`src/rtl/kamus_pkg.sv`:
```
// Shared types for the kamus instruction-fetch front end.
//   fetch_state_e          : fetch controller FSM states
//   instr_addr_sel_state_e : source of the next fetch pc
//   fetch_entry_t          : {instruction, pc} word held by the output/skid registers
package kamus_pkg;

    localparam int unsigned XLEN = 32;
    localparam int unsigned ILEN = 32;
    localparam logic [XLEN-1:0] PC_STEP = XLEN'(4);

    typedef enum logic [1:0] {
        FS_IDLE,
        FS_REQ,
        FS_WAIT,
        FS_HOLD
    } fetch_state_e;

    typedef enum logic [1:0] {
        ADDR_SEL_KEEP,
        ADDR_SEL_SEQ,
        ADDR_SEL_REDIRECT
    } instr_addr_sel_state_e;

    typedef struct packed {
        logic [ILEN-1:0] instr;
        logic [XLEN-1:0] pc;
    } fetch_entry_t;

    // Force word alignment of a jump/branch target.
    function automatic logic [XLEN-1:0] align_pc(input logic [XLEN-1:0] addr);
        return {addr[XLEN-1:2], 2'b00};
    endfunction

endpackage

```
`src/rtl/kamus_fetch_ctrl.sv`:
```
// Instruction fetch controller: issues one L1I request at a time, buffers the
// returned word in an output register (plus a one-entry skid) toward ID, and
// handles EX redirects by flushing buffered words and killing in-flight data.
// Ports:
//   clk_i, rst_ni                 clock, async active-low reset
//   fetch_en_i                    level enable for new requests
//   id_stall_i                    ID cannot take the presented word
//   ex_redirect_i, ex_target_i    redirect pulse and target pc
//   l1i_req_o, l1i_addr_o         request / address to L1I (addr = internal pc)
//   l1i_gnt_i                     L1I accepted the request
//   l1i_rvalid_i, l1i_rdata_i     L1I response for the outstanding request
//   id_valid_o, id_instr_o, id_pc_o  word presented to ID
//   flush_o                       IF/ID kill, same-cycle copy of ex_redirect_i
module kamus_fetch_ctrl
    import kamus_pkg::*;
#(
    parameter logic [XLEN-1:0] BOOT_ADDR = 32'h0
) (
    input  logic            clk_i,
    input  logic            rst_ni,
    input  logic            fetch_en_i,
    input  logic            id_stall_i,
    input  logic            ex_redirect_i,
    input  logic [XLEN-1:0] ex_target_i,
    output logic            l1i_req_o,
    output logic [XLEN-1:0] l1i_addr_o,
    input  logic            l1i_gnt_i,
    input  logic            l1i_rvalid_i,
    input  logic [ILEN-1:0] l1i_rdata_i,
    output logic            id_valid_o,
    output logic [ILEN-1:0] id_instr_o,
    output logic [XLEN-1:0] id_pc_o,
    output logic            flush_o
);

    fetch_state_e          r_state;
    fetch_state_e          w_state_nxt;
    fetch_state_e          w_resume_state;
    logic                  r_kill;
    logic                  w_kill_nxt;
    logic [XLEN-1:0]       r_pc;
    logic                  r_out_valid;
    fetch_entry_t          r_out;
    fetch_entry_t          r_skid;
    fetch_entry_t          w_rsp_entry;
    logic                  w_consume;
    logic                  w_req;
    logic                  w_out_load_rsp;
    logic                  w_out_load_skid;
    logic                  w_skid_load;
    instr_addr_sel_state_e w_pc_sel;

    assign w_consume      = r_out_valid & ~id_stall_i;
    assign w_resume_state = fetch_en_i ? FS_REQ : FS_IDLE;
    // pc already advanced on grant, so the in-flight word belongs to pc - 4.
    assign w_rsp_entry    = '{instr: l1i_rdata_i, pc: r_pc - PC_STEP};

    // State and kill-flag register.
    always_ff @(posedge clk_i or negedge rst_ni) begin
        if (!rst_ni) begin
            r_state <= FS_IDLE;
            r_kill  <= 1'b0;
        end else begin
            r_state <= w_state_nxt;
            r_kill  <= w_kill_nxt;
        end
    end

    // Next-state, request and buffer-control decode; redirect overrides all.
    always_comb begin
        w_state_nxt     = r_state;
        w_kill_nxt      = r_kill;
        w_req           = 1'b0;
        w_out_load_rsp  = 1'b0;
        w_out_load_skid = 1'b0;
        w_skid_load     = 1'b0;
        w_pc_sel        = ADDR_SEL_KEEP;

        unique case (r_state)
            FS_IDLE: begin
                if (fetch_en_i) w_state_nxt = FS_REQ;
            end
            FS_REQ: begin
                w_req = fetch_en_i & ~(r_out_valid & id_stall_i);
                if (w_req && l1i_gnt_i) begin
                    w_pc_sel    = ADDR_SEL_SEQ;
                    w_state_nxt = FS_WAIT;
                end else if (!fetch_en_i) begin
                    w_state_nxt = FS_IDLE;
                end
            end
            FS_WAIT: begin
                if (l1i_rvalid_i) begin
                    w_state_nxt = w_resume_state;
                    if (r_kill) begin
                        w_kill_nxt = 1'b0;
                    end else if (!r_out_valid || !id_stall_i) begin
                        w_out_load_rsp = 1'b1;
                    end else begin
                        w_skid_load = 1'b1;
                        w_state_nxt = FS_HOLD;
                    end
                end
            end
            FS_HOLD: begin
                if (w_consume) begin
                    w_out_load_skid = 1'b1;
                    w_state_nxt     = w_resume_state;
                end
            end
            default: w_state_nxt = FS_IDLE;
        endcase

        if (ex_redirect_i) begin
            w_out_load_rsp  = 1'b0;
            w_out_load_skid = 1'b0;
            w_skid_load     = 1'b0;
            w_pc_sel        = ADDR_SEL_REDIRECT;
            w_kill_nxt      = 1'b0;
            unique case (r_state)
                FS_IDLE: w_state_nxt = FS_IDLE;
                FS_REQ: begin
                    // A grant in the redirect cycle leaves stale data in flight.
                    if (w_req && l1i_gnt_i) begin
                        w_state_nxt = FS_WAIT;
                        w_kill_nxt  = 1'b1;
                    end else begin
                        w_state_nxt = FS_REQ;
                    end
                end
                FS_WAIT: begin
                    // Stale data arriving this very cycle is simply dropped.
                    if (l1i_rvalid_i) begin
                        w_state_nxt = FS_REQ;
                    end else begin
                        w_state_nxt = FS_WAIT;
                        w_kill_nxt  = 1'b1;
                    end
                end
                default: w_state_nxt = FS_REQ;
            endcase
        end
    end

    // pc, output register and skid register.
    always_ff @(posedge clk_i or negedge rst_ni) begin
        if (!rst_ni) begin
            r_pc        <= BOOT_ADDR;
            r_out_valid <= 1'b0;
            r_out       <= '0;
            r_skid      <= '0;
        end else begin
            case (w_pc_sel)
                ADDR_SEL_SEQ:      r_pc <= r_pc + PC_STEP;
                ADDR_SEL_REDIRECT: r_pc <= align_pc(ex_target_i);
                default:           r_pc <= r_pc;
            endcase

            if (ex_redirect_i) begin
                r_out_valid <= 1'b0;
                r_out       <= '0;
                r_skid      <= '0;
            end else begin
                if (w_out_load_rsp) begin
                    r_out_valid <= 1'b1;
                    r_out       <= w_rsp_entry;
                end else if (w_out_load_skid) begin
                    r_out_valid <= 1'b1;
                    r_out       <= r_skid;
                end else if (w_consume) begin
                    r_out_valid <= 1'b0;
                end
                if (w_skid_load) r_skid <= w_rsp_entry;
            end
        end
    end

    assign l1i_req_o  = w_req;
    assign l1i_addr_o = r_pc;
    assign id_valid_o = r_out_valid;
    assign id_instr_o = r_out.instr;
    assign id_pc_o    = r_out.pc;
    assign flush_o    = ex_redirect_i;

endmodule

```
`config.mk`:
```
export PLATFORM = ihp-sg13g2
export DESIGN_NAME = kamus_fetch_ctrl
export DESIGN_NICKNAME = d
export VERILOG_FILES = /design/src/rtl/kamus_pkg.sv /design/src/rtl/kamus_fetch_ctrl.sv
export SDC_FILE = /design/constraint.sdc
export NUM_CORES = 1
export LEC_CHECK = 0
export ABC_AREA = 1
export BUFFER_PORTS_ARGS = -buffer_cell sg13g2_buf_1
export CAP_MARGIN = 0
export CORE_MARGIN = 20
export CORE_UTILIZATION = 30
export CTS_BUF_LIST = sg13g2_buf_8
export DETAILED_ROUTE_END_ITERATION = 16
export PLACE_DENSITY = 0.6
export SETUP_SLACK_MARGIN = 0.02
export SLEW_MARGIN = 15
export SYNTH_ARGS = -nofsm -noshare
export SYNTH_HDL_FRONTEND = slang
export SYNTH_SLANG_ARGS = --single-unit
```
`constraint.sdc`:
```
create_clock -name clk_i -period 3.2 [get_ports clk_i]
set_input_delay 0.32 -clock clk_i [delete_from_list [all_inputs] [get_ports clk_i]]
set_output_delay 0.32 -clock clk_i [all_outputs]
set_load 0.02 [all_outputs]
```
# Word level (Yosys, flattened, before mapping)
# Index checks and enable logic that the tools add are counted.
# Widths: inputs -> output; s select.
[word_totals] n_memories=0 ramBits=0 register_bits=164 elab_cells=84 latch_bits=0 romBits=0
[op_classes] shifts=0 div=0 bitwise_logic=5 mul=0 add_sub_neg=2 n_eq_ne=9 n_mux=46 n_reduce_logical=14 n_lt_le_gt_ge=0
[ops] op="$mux 64" n=5
[ops] op="$pmux 32 s2" n=1
[ops] op="$add 32x3->32 const B" n=1
[ops] op="$sub 32x3->32 const B" n=1
[ops] op="$mux 1" n=26
[ops] op="$mux 2" n=11
[ops] op="$ne 3x3->1 const B" n=3
[ops] op="$pmux 2 s4" n=1
[ops] op="$reduce_bool 2->1" n=4
[ops] op="$eq 2x2->1 const B" n=3
[ops] op="$pmux 2 s3" n=1
[ops] op="$eq 2x1->1 const B" n=2
[ops] op="$ne 4x4->1 const B" n=1
[ops] op="$reduce_and 4->1" n=1
[ops] op="$reduce_bool 4->1" n=1
[ops] op="$and 1x1->1" n=3
[ops] op="$reduce_bool 3->1" n=1
[ops] op="$logic_and 1x1->1" n=2
[ops] op="$logic_not 1->1" n=2
[ops] op="$logic_not 2->1" n=1
[ops] op="$not 1->1" n=2
[ops] op="$pmux 1 s2" n=1
[ops] op="$reduce_and 2->1" n=1
[ops] op="$logic_or 1x1->1" n=1

# Longest topological paths before layout
# Gate-level depths: netlist of the first run.
[logic_depth] depth_word=9 ltp_mapped=24 ltp_nobuf=24

# Least setup slack after synthesis of the first run
# Ideal clock, no wire load.
[synth_timing] kind="reg2reg" from="register r_pc[2], in the netlist l1i_addr_o[2]" to="register r_pc[27], in the netlist l1i_addr_o[27]" arrival_ps=2312 setup_time_ps=128 setup_slack_ps=760 period_less_slack_ps=2440 stages_incl_launch_ff=14 path_buffers=0 path_cell_list="dfrbpq_1 -> nand2_2 -> nor3_2 -> nand4_1 -> nor3_2 -> nand4_1 -> nor3_2 -> nand4_1 -> nor3_2 -> nand4_1 -> nor3_2 -> nand2_2 -> xnor2_1 -> o21ai_1"
[synth_via] elab_chain_len=2
[synth_rtl] element="from (decl)" line_no="kamus_fetch_ctrl.sv:41" rtl="logic [XLEN-1:0] r_pc;"
[synth_rtl] element="from (signal assigned)" line_no="kamus_fetch_ctrl.sv:154" rtl="ADDR_SEL_SEQ: r_pc <= r_pc + PC_STEP;"
[synth_rtl] element="from (signal assigned)" line_no="kamus_fetch_ctrl.sv:155" rtl="ADDR_SEL_REDIRECT: r_pc <= align_pc(ex_target_i);"
[synth_rtl] element="from (signal assigned)" line_no="kamus_fetch_ctrl.sv:156" rtl="default: r_pc <= r_pc;"
[synth_rtl] element="$add 32x3->32" line_no="kamus_fetch_ctrl.sv:154"
[synth_rtl] element="$pmux 32 s2" line_no="kamus_fetch_ctrl.sv:153" rtl="case (w_pc_sel)"
# Every way passes these cells.
# A chain may end at the register's enable or synchronous reset.

# Final worst setup path of the first run
[layout_timing] from="register r_pc[2], in the netlist l1i_addr_o[2]" to="register r_out, in the netlist id_pc_o[28]"
[layout_via] elab_chain_len=3
[layout_rtl] element="$sub 32x3->32" line_no="kamus_fetch_ctrl.sv:56" rtl="assign w_rsp_entry = '{instr: l1i_rdata_i, pc: r_pc - PC_STEP};"
[layout_rtl] element="$mux 64" line_no="kamus_fetch_ctrl.sv:164" rtl="if (w_out_load_rsp) begin"
[layout_rtl] element="$mux 64" line_no="kamus_fetch_ctrl.sv:159" rtl="if (ex_redirect_i) begin"
[layout_rtl] element="to (signal assigned)" line_no="kamus_fetch_ctrl.sv:166" rtl="r_out <= w_rsp_entry;"
[layout_rtl] element="to (signal assigned)" line_no="kamus_fetch_ctrl.sv:169" rtl="r_out <= r_skid;"
[layout_rtl] element="to (decl)" line_no="kamus_fetch_ctrl.sv:43" rtl="fetch_entry_t r_out;"
# Every way passes these cells.

==> results of run 1 <==
worst max-delay path, cell delays in order (launching register included):
cell and delay (ps):
dfrbpq_1 200, inv_2 60, nand2_2 80, nor2_2 80, nand2_1 130, nor2_1 130, nand2_2 90, nor2_1 90
nand2_1 100, nor2_1 100, nand2_1 120, nor3_2 150, nand2_2 80, nor2_1 120, nand2_1 130, nor3_2 160
nand3_1 240, nor2_2 160, nand3_1 130, a21oi_1 170, nor2_1 60, o21ai_1 80
registers in the layout, summed over array words and instances (netlist names):
name,count
id_instr_o,32
id_pc_o,31
id_valid_o,1
l1i_addr_o,30
r_kill,1
r_skid,63
r_state,2
where the power goes:
part,internal (mW),switching (mW)
clock,1.12,0.612
sequential,3.02,0.124
combinational,0.236,0.487
path summary, 6_finish.rpt:
kind | from | endpoint | slack (ps)
max | l1i_addr_o[2] | id_pc_o[28] | 410
min | l1i_rdata_i[19] | r_skid[51] | 210
max reg2reg | l1i_addr_o[2] | id_pc_o[28] | 410
min reg2reg | r_skid[1] | r_skid[1] | 280
max in group asynchronous | rst_ni | r_skid[22] | 2020
min in group asynchronous | rst_ni | r_skid[16] | 480
metal layers:
| metal | vias to the layer above | wire (microns) |
|---|---|---|
| Metal5 | - | 0 |
| Metal4 | 0 | 310 |
| Metal3 | 76 | 14900 |
| Metal2 | 3366 | 19300 |
| Metal1 | 3919 | - |
logic make-up (layout without fill, tap and decap cells):
logic type,count (synthesis),after routing,share of synthesized area [%]
other,1,2,0.0493
buffers and inverters,197,447,8.22
DFF,160,160,53.2
muxes,1,1,0.123
and+or+nand+nor,339,339,19.0
xor gates and xnor gates,11,11,1.08
AOI/OAI and AO/OA,290,290,18.3
cell type report:
| cell class | count | area, sq um |
|---|---|---|
| tie cells | 2 | 14.5 |
| clock buffers | 49 | 1160 |
| multi-input cells | 641 | 5670 |
| flip-flops and latches | 160 | 7840 |
| repair buffers | 273 | 1980 |
| inverters | 125 | 684 |
| fillers | 3139 | 30300 |
cell usage after synthesis, drive strengths merged:
library cell and number:
a21o 4, nor2 38, nor3 13, o21ai 198, nand3 71, xnor2 10
inv 125, nand2 174, mux2 1, and2 3, nand3b 3, a22oi 28
xor2 1, tielo 1, nor2b 2, nand4 5, dfrbpq 160, buf 72
nand2b 27, a21oi 60, nor4 3
metrics by stage:
step	area, sq um	hold slack, ps
after floorplan	14700	256
after global placement	16200	267
after detailed placement	16200	267
after CTS	17300	181
after global routing	17300	174
final	17300	208
==> metrics.txt, run 1 <==
Metal2 Use GR between 15 and 20%; initial antenna violation count 0; non-filler instance count after layout 1250; Ports between 150 and 200; vias in the first global route roughly 7600; Max Clock Skew between 7 and 8 ps; clock root buffer buf_8; Setup WS post-layout slightly above 400 ps; Total Wirelength between 30000 and 40000 microns; fraction of layout cells with a size suffix above 1 5.36%; # Taps 0; leakage dissipation ~2000 nW; Pwr Density 323 nW/um^2; GP Congestion between 0.5 and 0.6; DRC errors left 0; maximum clock path buffer count 3; area grow syn2layout 17.8%; Critical Path Start Type flip-flop; DP Cell Count 1201; leading post-synthesis cells by cell area dfrbpq_1, o21ai_1, nand2_1, inv_1, nand3_1; first-pass GRT wire length 52700 microns; TritonCTS clock tree built; routed vias about 7400; die height approximately 260 microns; WHS Path Cells 3; Setup crit end kind flip-flop; violated checks max-fanout violations; GRT Max-Usage Layer Metal2; # setup viols final 0; n_diodes 0; DR WL/cell around 28 microns; maxcap violations 0; Worst-Skew Late Latency about 300 ps; DRT iter0 DRCs approximately 360; YS warnings 1; Metal3 Use GR between 10% and 20%; worst-path maximum fanout 5; largest net degree at the start of global routing 17; hold_buf cts 0; most common cell after layout, fill and taps aside buf_1; Hold Path Class in -> reg; 1st-pass router iterations 4; Worst VDD drop between 5 and 6 mV; Core ar. between 40000 and 50000 sq um; DIE AREA 68400 sq um; clock sinks 160; reg2reg path depth 21; Highest Clock Rate about 360 MHz; fin crit share just under 90%; CP Data Required Time between 3000 and 4000 ps; post-synthesis cell count between 900 and 1000; Post-CTS Setup Repair Bufs 0; RSZ-0062 raised after global routing false; worst slew pin tran between 200 and 300 ps; largest area contributor in the netlist dfrbpq_1; pre-CTS WS 431 ps; Die Width around 260 microns; max_slew headroom between 80 and 90%; Clock Pin Slew Worst Setup and Hold Paths roughly 30 ps; crit path time final between 2000 and 3000 ps; number of buffers created by CTS 49; Seq/Total Area, Yosys a little over half; Mean Syn Cell Area about 15 sq um; Port Buffers 165; Seq cells post-synth between 150 and 200; Hold Violations, Final 0; Metal4 Use GR 0%; GR Util All Layers under 10%; DRT antenna net count 0; Final HPWL DP roughly 27000 microns; pins over their fanout limit 1; Distinct cells, synth 26; total grt overflow 0; Clock H-tree levels 5; total power 5.61 mW; final slew viol count 0; CTS-repair resized insts 0; Initial Util ~31%; TNS Setup 0 ps; synthesized cell area 14700 sq um; Worst Setup Path Type reg -> reg; post-synth top area share between 50% and 60%; outcome finished, violations left; Site Rows 57; commonest cells after routing, fill and taps aside buf_1, o21ai_1, nand2_1; Post-layout nets about 1300; final core utilization 36.4%; CP arrival 2970 ps; drt via density approximately 5.9
No activity file was read; power rests on OpenSTA's default activity.
==> inputs of run 2 (changes only) <==
--- a/config.mk
+++ b/config.mk
@@ -13,7 +13,6 @@
 export CTS_BUF_LIST = sg13g2_buf_8
 export DETAILED_ROUTE_END_ITERATION = 16
 export PLACE_DENSITY = 0.6
-export SETUP_SLACK_MARGIN = 0.02
 export SLEW_MARGIN = 15
 export SYNTH_ARGS = -nofsm -noshare
 export SYNTH_HDL_FRONTEND = slang
==> constraint.sdc (replaced) <==
create_clock -name clk_i -period 3.5 [get_ports clk_i]
set_input_delay 0.35 -clock clk_i [delete_from_list [all_inputs] [get_ports clk_i]]
set_output_delay 0.35 -clock clk_i [all_outputs]
set_load 0.02 [all_outputs]
==> run 2 against run 1 <==
The flow still finishes with violations (max-fanout violations). Clock power decreased by 9%. Cell area about the same. Via count barely moved. Combinational power decreased by 8.6%. Count of clock-buffer cells in the layout unchanged. Critical path type unchanged. Largest power group unchanged. Critical endpoint is now l1i_addr_o[27]. Worst hold slack improved by 27 ps. First-iteration DRC count down 8.1%. Register-to-register slack gained 170 ps.
==> metrics.txt, run 2 (synthesis results as in run 1) <==
DRT antenna net count 0 (unchanged); Logic pwr share 12.9% (about the same); clock sinks 160 (unchanged); routed vias 7356 (-0.068%); DP Cell Count 1203 (+0.17%); Critical Path Start Type flip-flop; Fillers 3135 (-0.13%); Net Sw Frac 21.7% (-0.16 points); Post-CTS Setup Repair Bufs 0 (unchanged); max reg flops 63 (unchanged); final slew viol count 0 (unchanged); worst slew pin tran 288 ps (-5.71 ps); Ports 170 (unchanged); net switching power 1.11 mW (-9.4%); DRC errors left 0 (unchanged); Core ar. 47700 sq um (unchanged); total grt overflow 0 (unchanged); worst-path maximum fanout 7 (+2); # Taps 0 (unchanged); maximum clock path buffer count 3 (unchanged); Clock Pin Slew Worst Setup and Hold Paths 30 ps (about the same); CP Data Required Time 3670 ps (+300 ps); first-pass GRT wire length 53100 microns (+0.70%); outcome finished, violations left; commonest cells after routing, fill and taps aside buf_1, o21ai_1, nand2_1; Clock Power Share 30.8% (about the same); CTS-repair resized insts 0 (unchanged); post-route cell area 17400 sq um (about the same); leakage dissipation 1960 nW (+0.15%); max_slew headroom 88.5% (+0.23 points); Total Wirelength 34500 microns (+0.15%); Worst VDD drop 5.48 mV (+9.2%); Final Hold Slack 235 ps (+26.7 ps); total power 5.11 mW (-8.8%); Clock H-tree levels 5 (unchanged); Port Buffers 165 (unchanged); Highest Clock Rate 342 MHz (-4.3%); sequential power share 56.2% (about the same); total internal power 4.00 mW (-8.6%); maxcap violations 0 (unchanged); Top reg by flops r_skid; Hold Violations, Final 0 (unchanged); fraction of layout cells with a size suffix above 1 5.27% (-0.088 points); Hold Path Class in -> reg; clock root buffer buf_8; Setup crit end kind flip-flop; Die Width 262 microns (unchanged); Pwr Density 295 nW/um^2 (-8.8%); GR Util All Layers 6.68% (+0.082 points); RSZ-0062 raised after global routing false; n_diodes 0 (unchanged); Worst-Skew Late Latency 300 ps (about the same); 1st-pass router iterations 4 (unchanged); most common cell after layout, fill and taps aside buf_1; Max Clock Skew 7.24 ps (-0.407 ps); TritonCTS clock tree built; # setup viols final 0 (unchanged); GP Congestion 0.508 (-0.43%); Final HPWL DP 27300 microns (about the same); die height 262 microns (unchanged); DIE AREA 68400 sq um (unchanged); largest net degree at the start of global routing 17 (unchanged); hold_buf cts 0 (unchanged); TNS Setup 0 ps (unchanged); Worst Setup Path Type reg -> reg; CP arrival 3090 ps (+120 ps); Site Rows 57 (unchanged); non-filler instance count after layout 1252 (+0.16%); DR WL/cell 27.6 microns (about the same); Initial Util 30.9% (unchanged); pins over their fanout limit 1 (unchanged); area grow syn2layout 17.9% (about the same); dpl cell area 16200 sq um (about the same); crit path time final 2920 ps (+126 ps); vias in the first global route 7576 (+0.053%); initial antenna violation count 0 (unchanged); fin crit share 83.4% (-3.9 points); violated checks max-fanout violations; DRT iter0 DRCs 330 (-8.1%); Post-layout nets 1325 (+0.15%); number of buffers created by CTS 49 (unchanged); drt via density 5.88 (-0.23%)
## run 2: through the flow
step / worst slack, ps / util [%]
2_1_floorplan: 1060 / -
3_3_place_gp: 742 / 34.0
3_5_place_dp: 611 / 34.0
4_1_cts: 590 / 36.4
5_1_grt: 239 / 36.4
6_report: 579 / 36.4
## run 2: worst paths after layout
path / start / to / slack, ps / cells after the start
setup / recovery: l1i_addr_o[2] / l1i_addr_o[27] / 580 / 13
hold / removal: l1i_rdata_i[14] / r_skid[46] / 230 / 3
setup reg to reg: l1i_addr_o[2] / l1i_addr_o[27] / 580 / 13
hold reg to reg: r_skid[1] / r_skid[1] / 280 / 2
max in group asynchronous: rst_ni / r_skid[55] / 2280 / 4
min in group asynchronous: rst_ni / l1i_addr_o[2] / 420 / 1
## run 2: layer usage
layer / GRT usage, % / wire length (microns) / up-vias
Metal3: 10.5 / 14900 / 83
Metal1: - / - / 3929
Metal5: 0 / 0 / -
Metal2: 16.9 / 19200 / 3344
Metal4: 0 / 494 / 0
## run 2: power groups by stage
stage / clock network, mW / registers [mW] / logic, mW
final: 1.58 / 2.88 / 0.661
after global routing: 1.68 / 2.90 / 0.748
after CTS: 1.60 / 2.88 / 0.674
after detailed placement: 0 / 2.90 / 0.670
after global placement: 0 / 2.89 / 0.666
after floorplan: 0 / 2.94 / 0.351
## run 2: layout make-up
| class | instances | area [sq um] | area share [%] |
|---|---|---|---|
| multi-input cells | 641 | 5670 | 32.7 |
| flip-flops and latches | 160 | 7840 | 45.1 |
| clock buffers | 49 | 1160 | 6.66 |
| repair buffers | 275 | 2000 | 11.5 |
| tie cells | 2 | 14.5 | 0.0836 |
| inverters | 125 | 684 | 3.94 |
## run 2: worst max-delay path, cell delays in order, from the launching register on
cell      delay, ps
dfrbpq_1        210
nand2_2         110
nor3_2          180
nand4_1         300
nor3_2          170
nand4_1         270
nor3_2          170
nand4_1         280
nor3_2          200
nand4_1         290
nor3_2          270
nand2_2         120
xnor2_1         130
o21ai_1          90
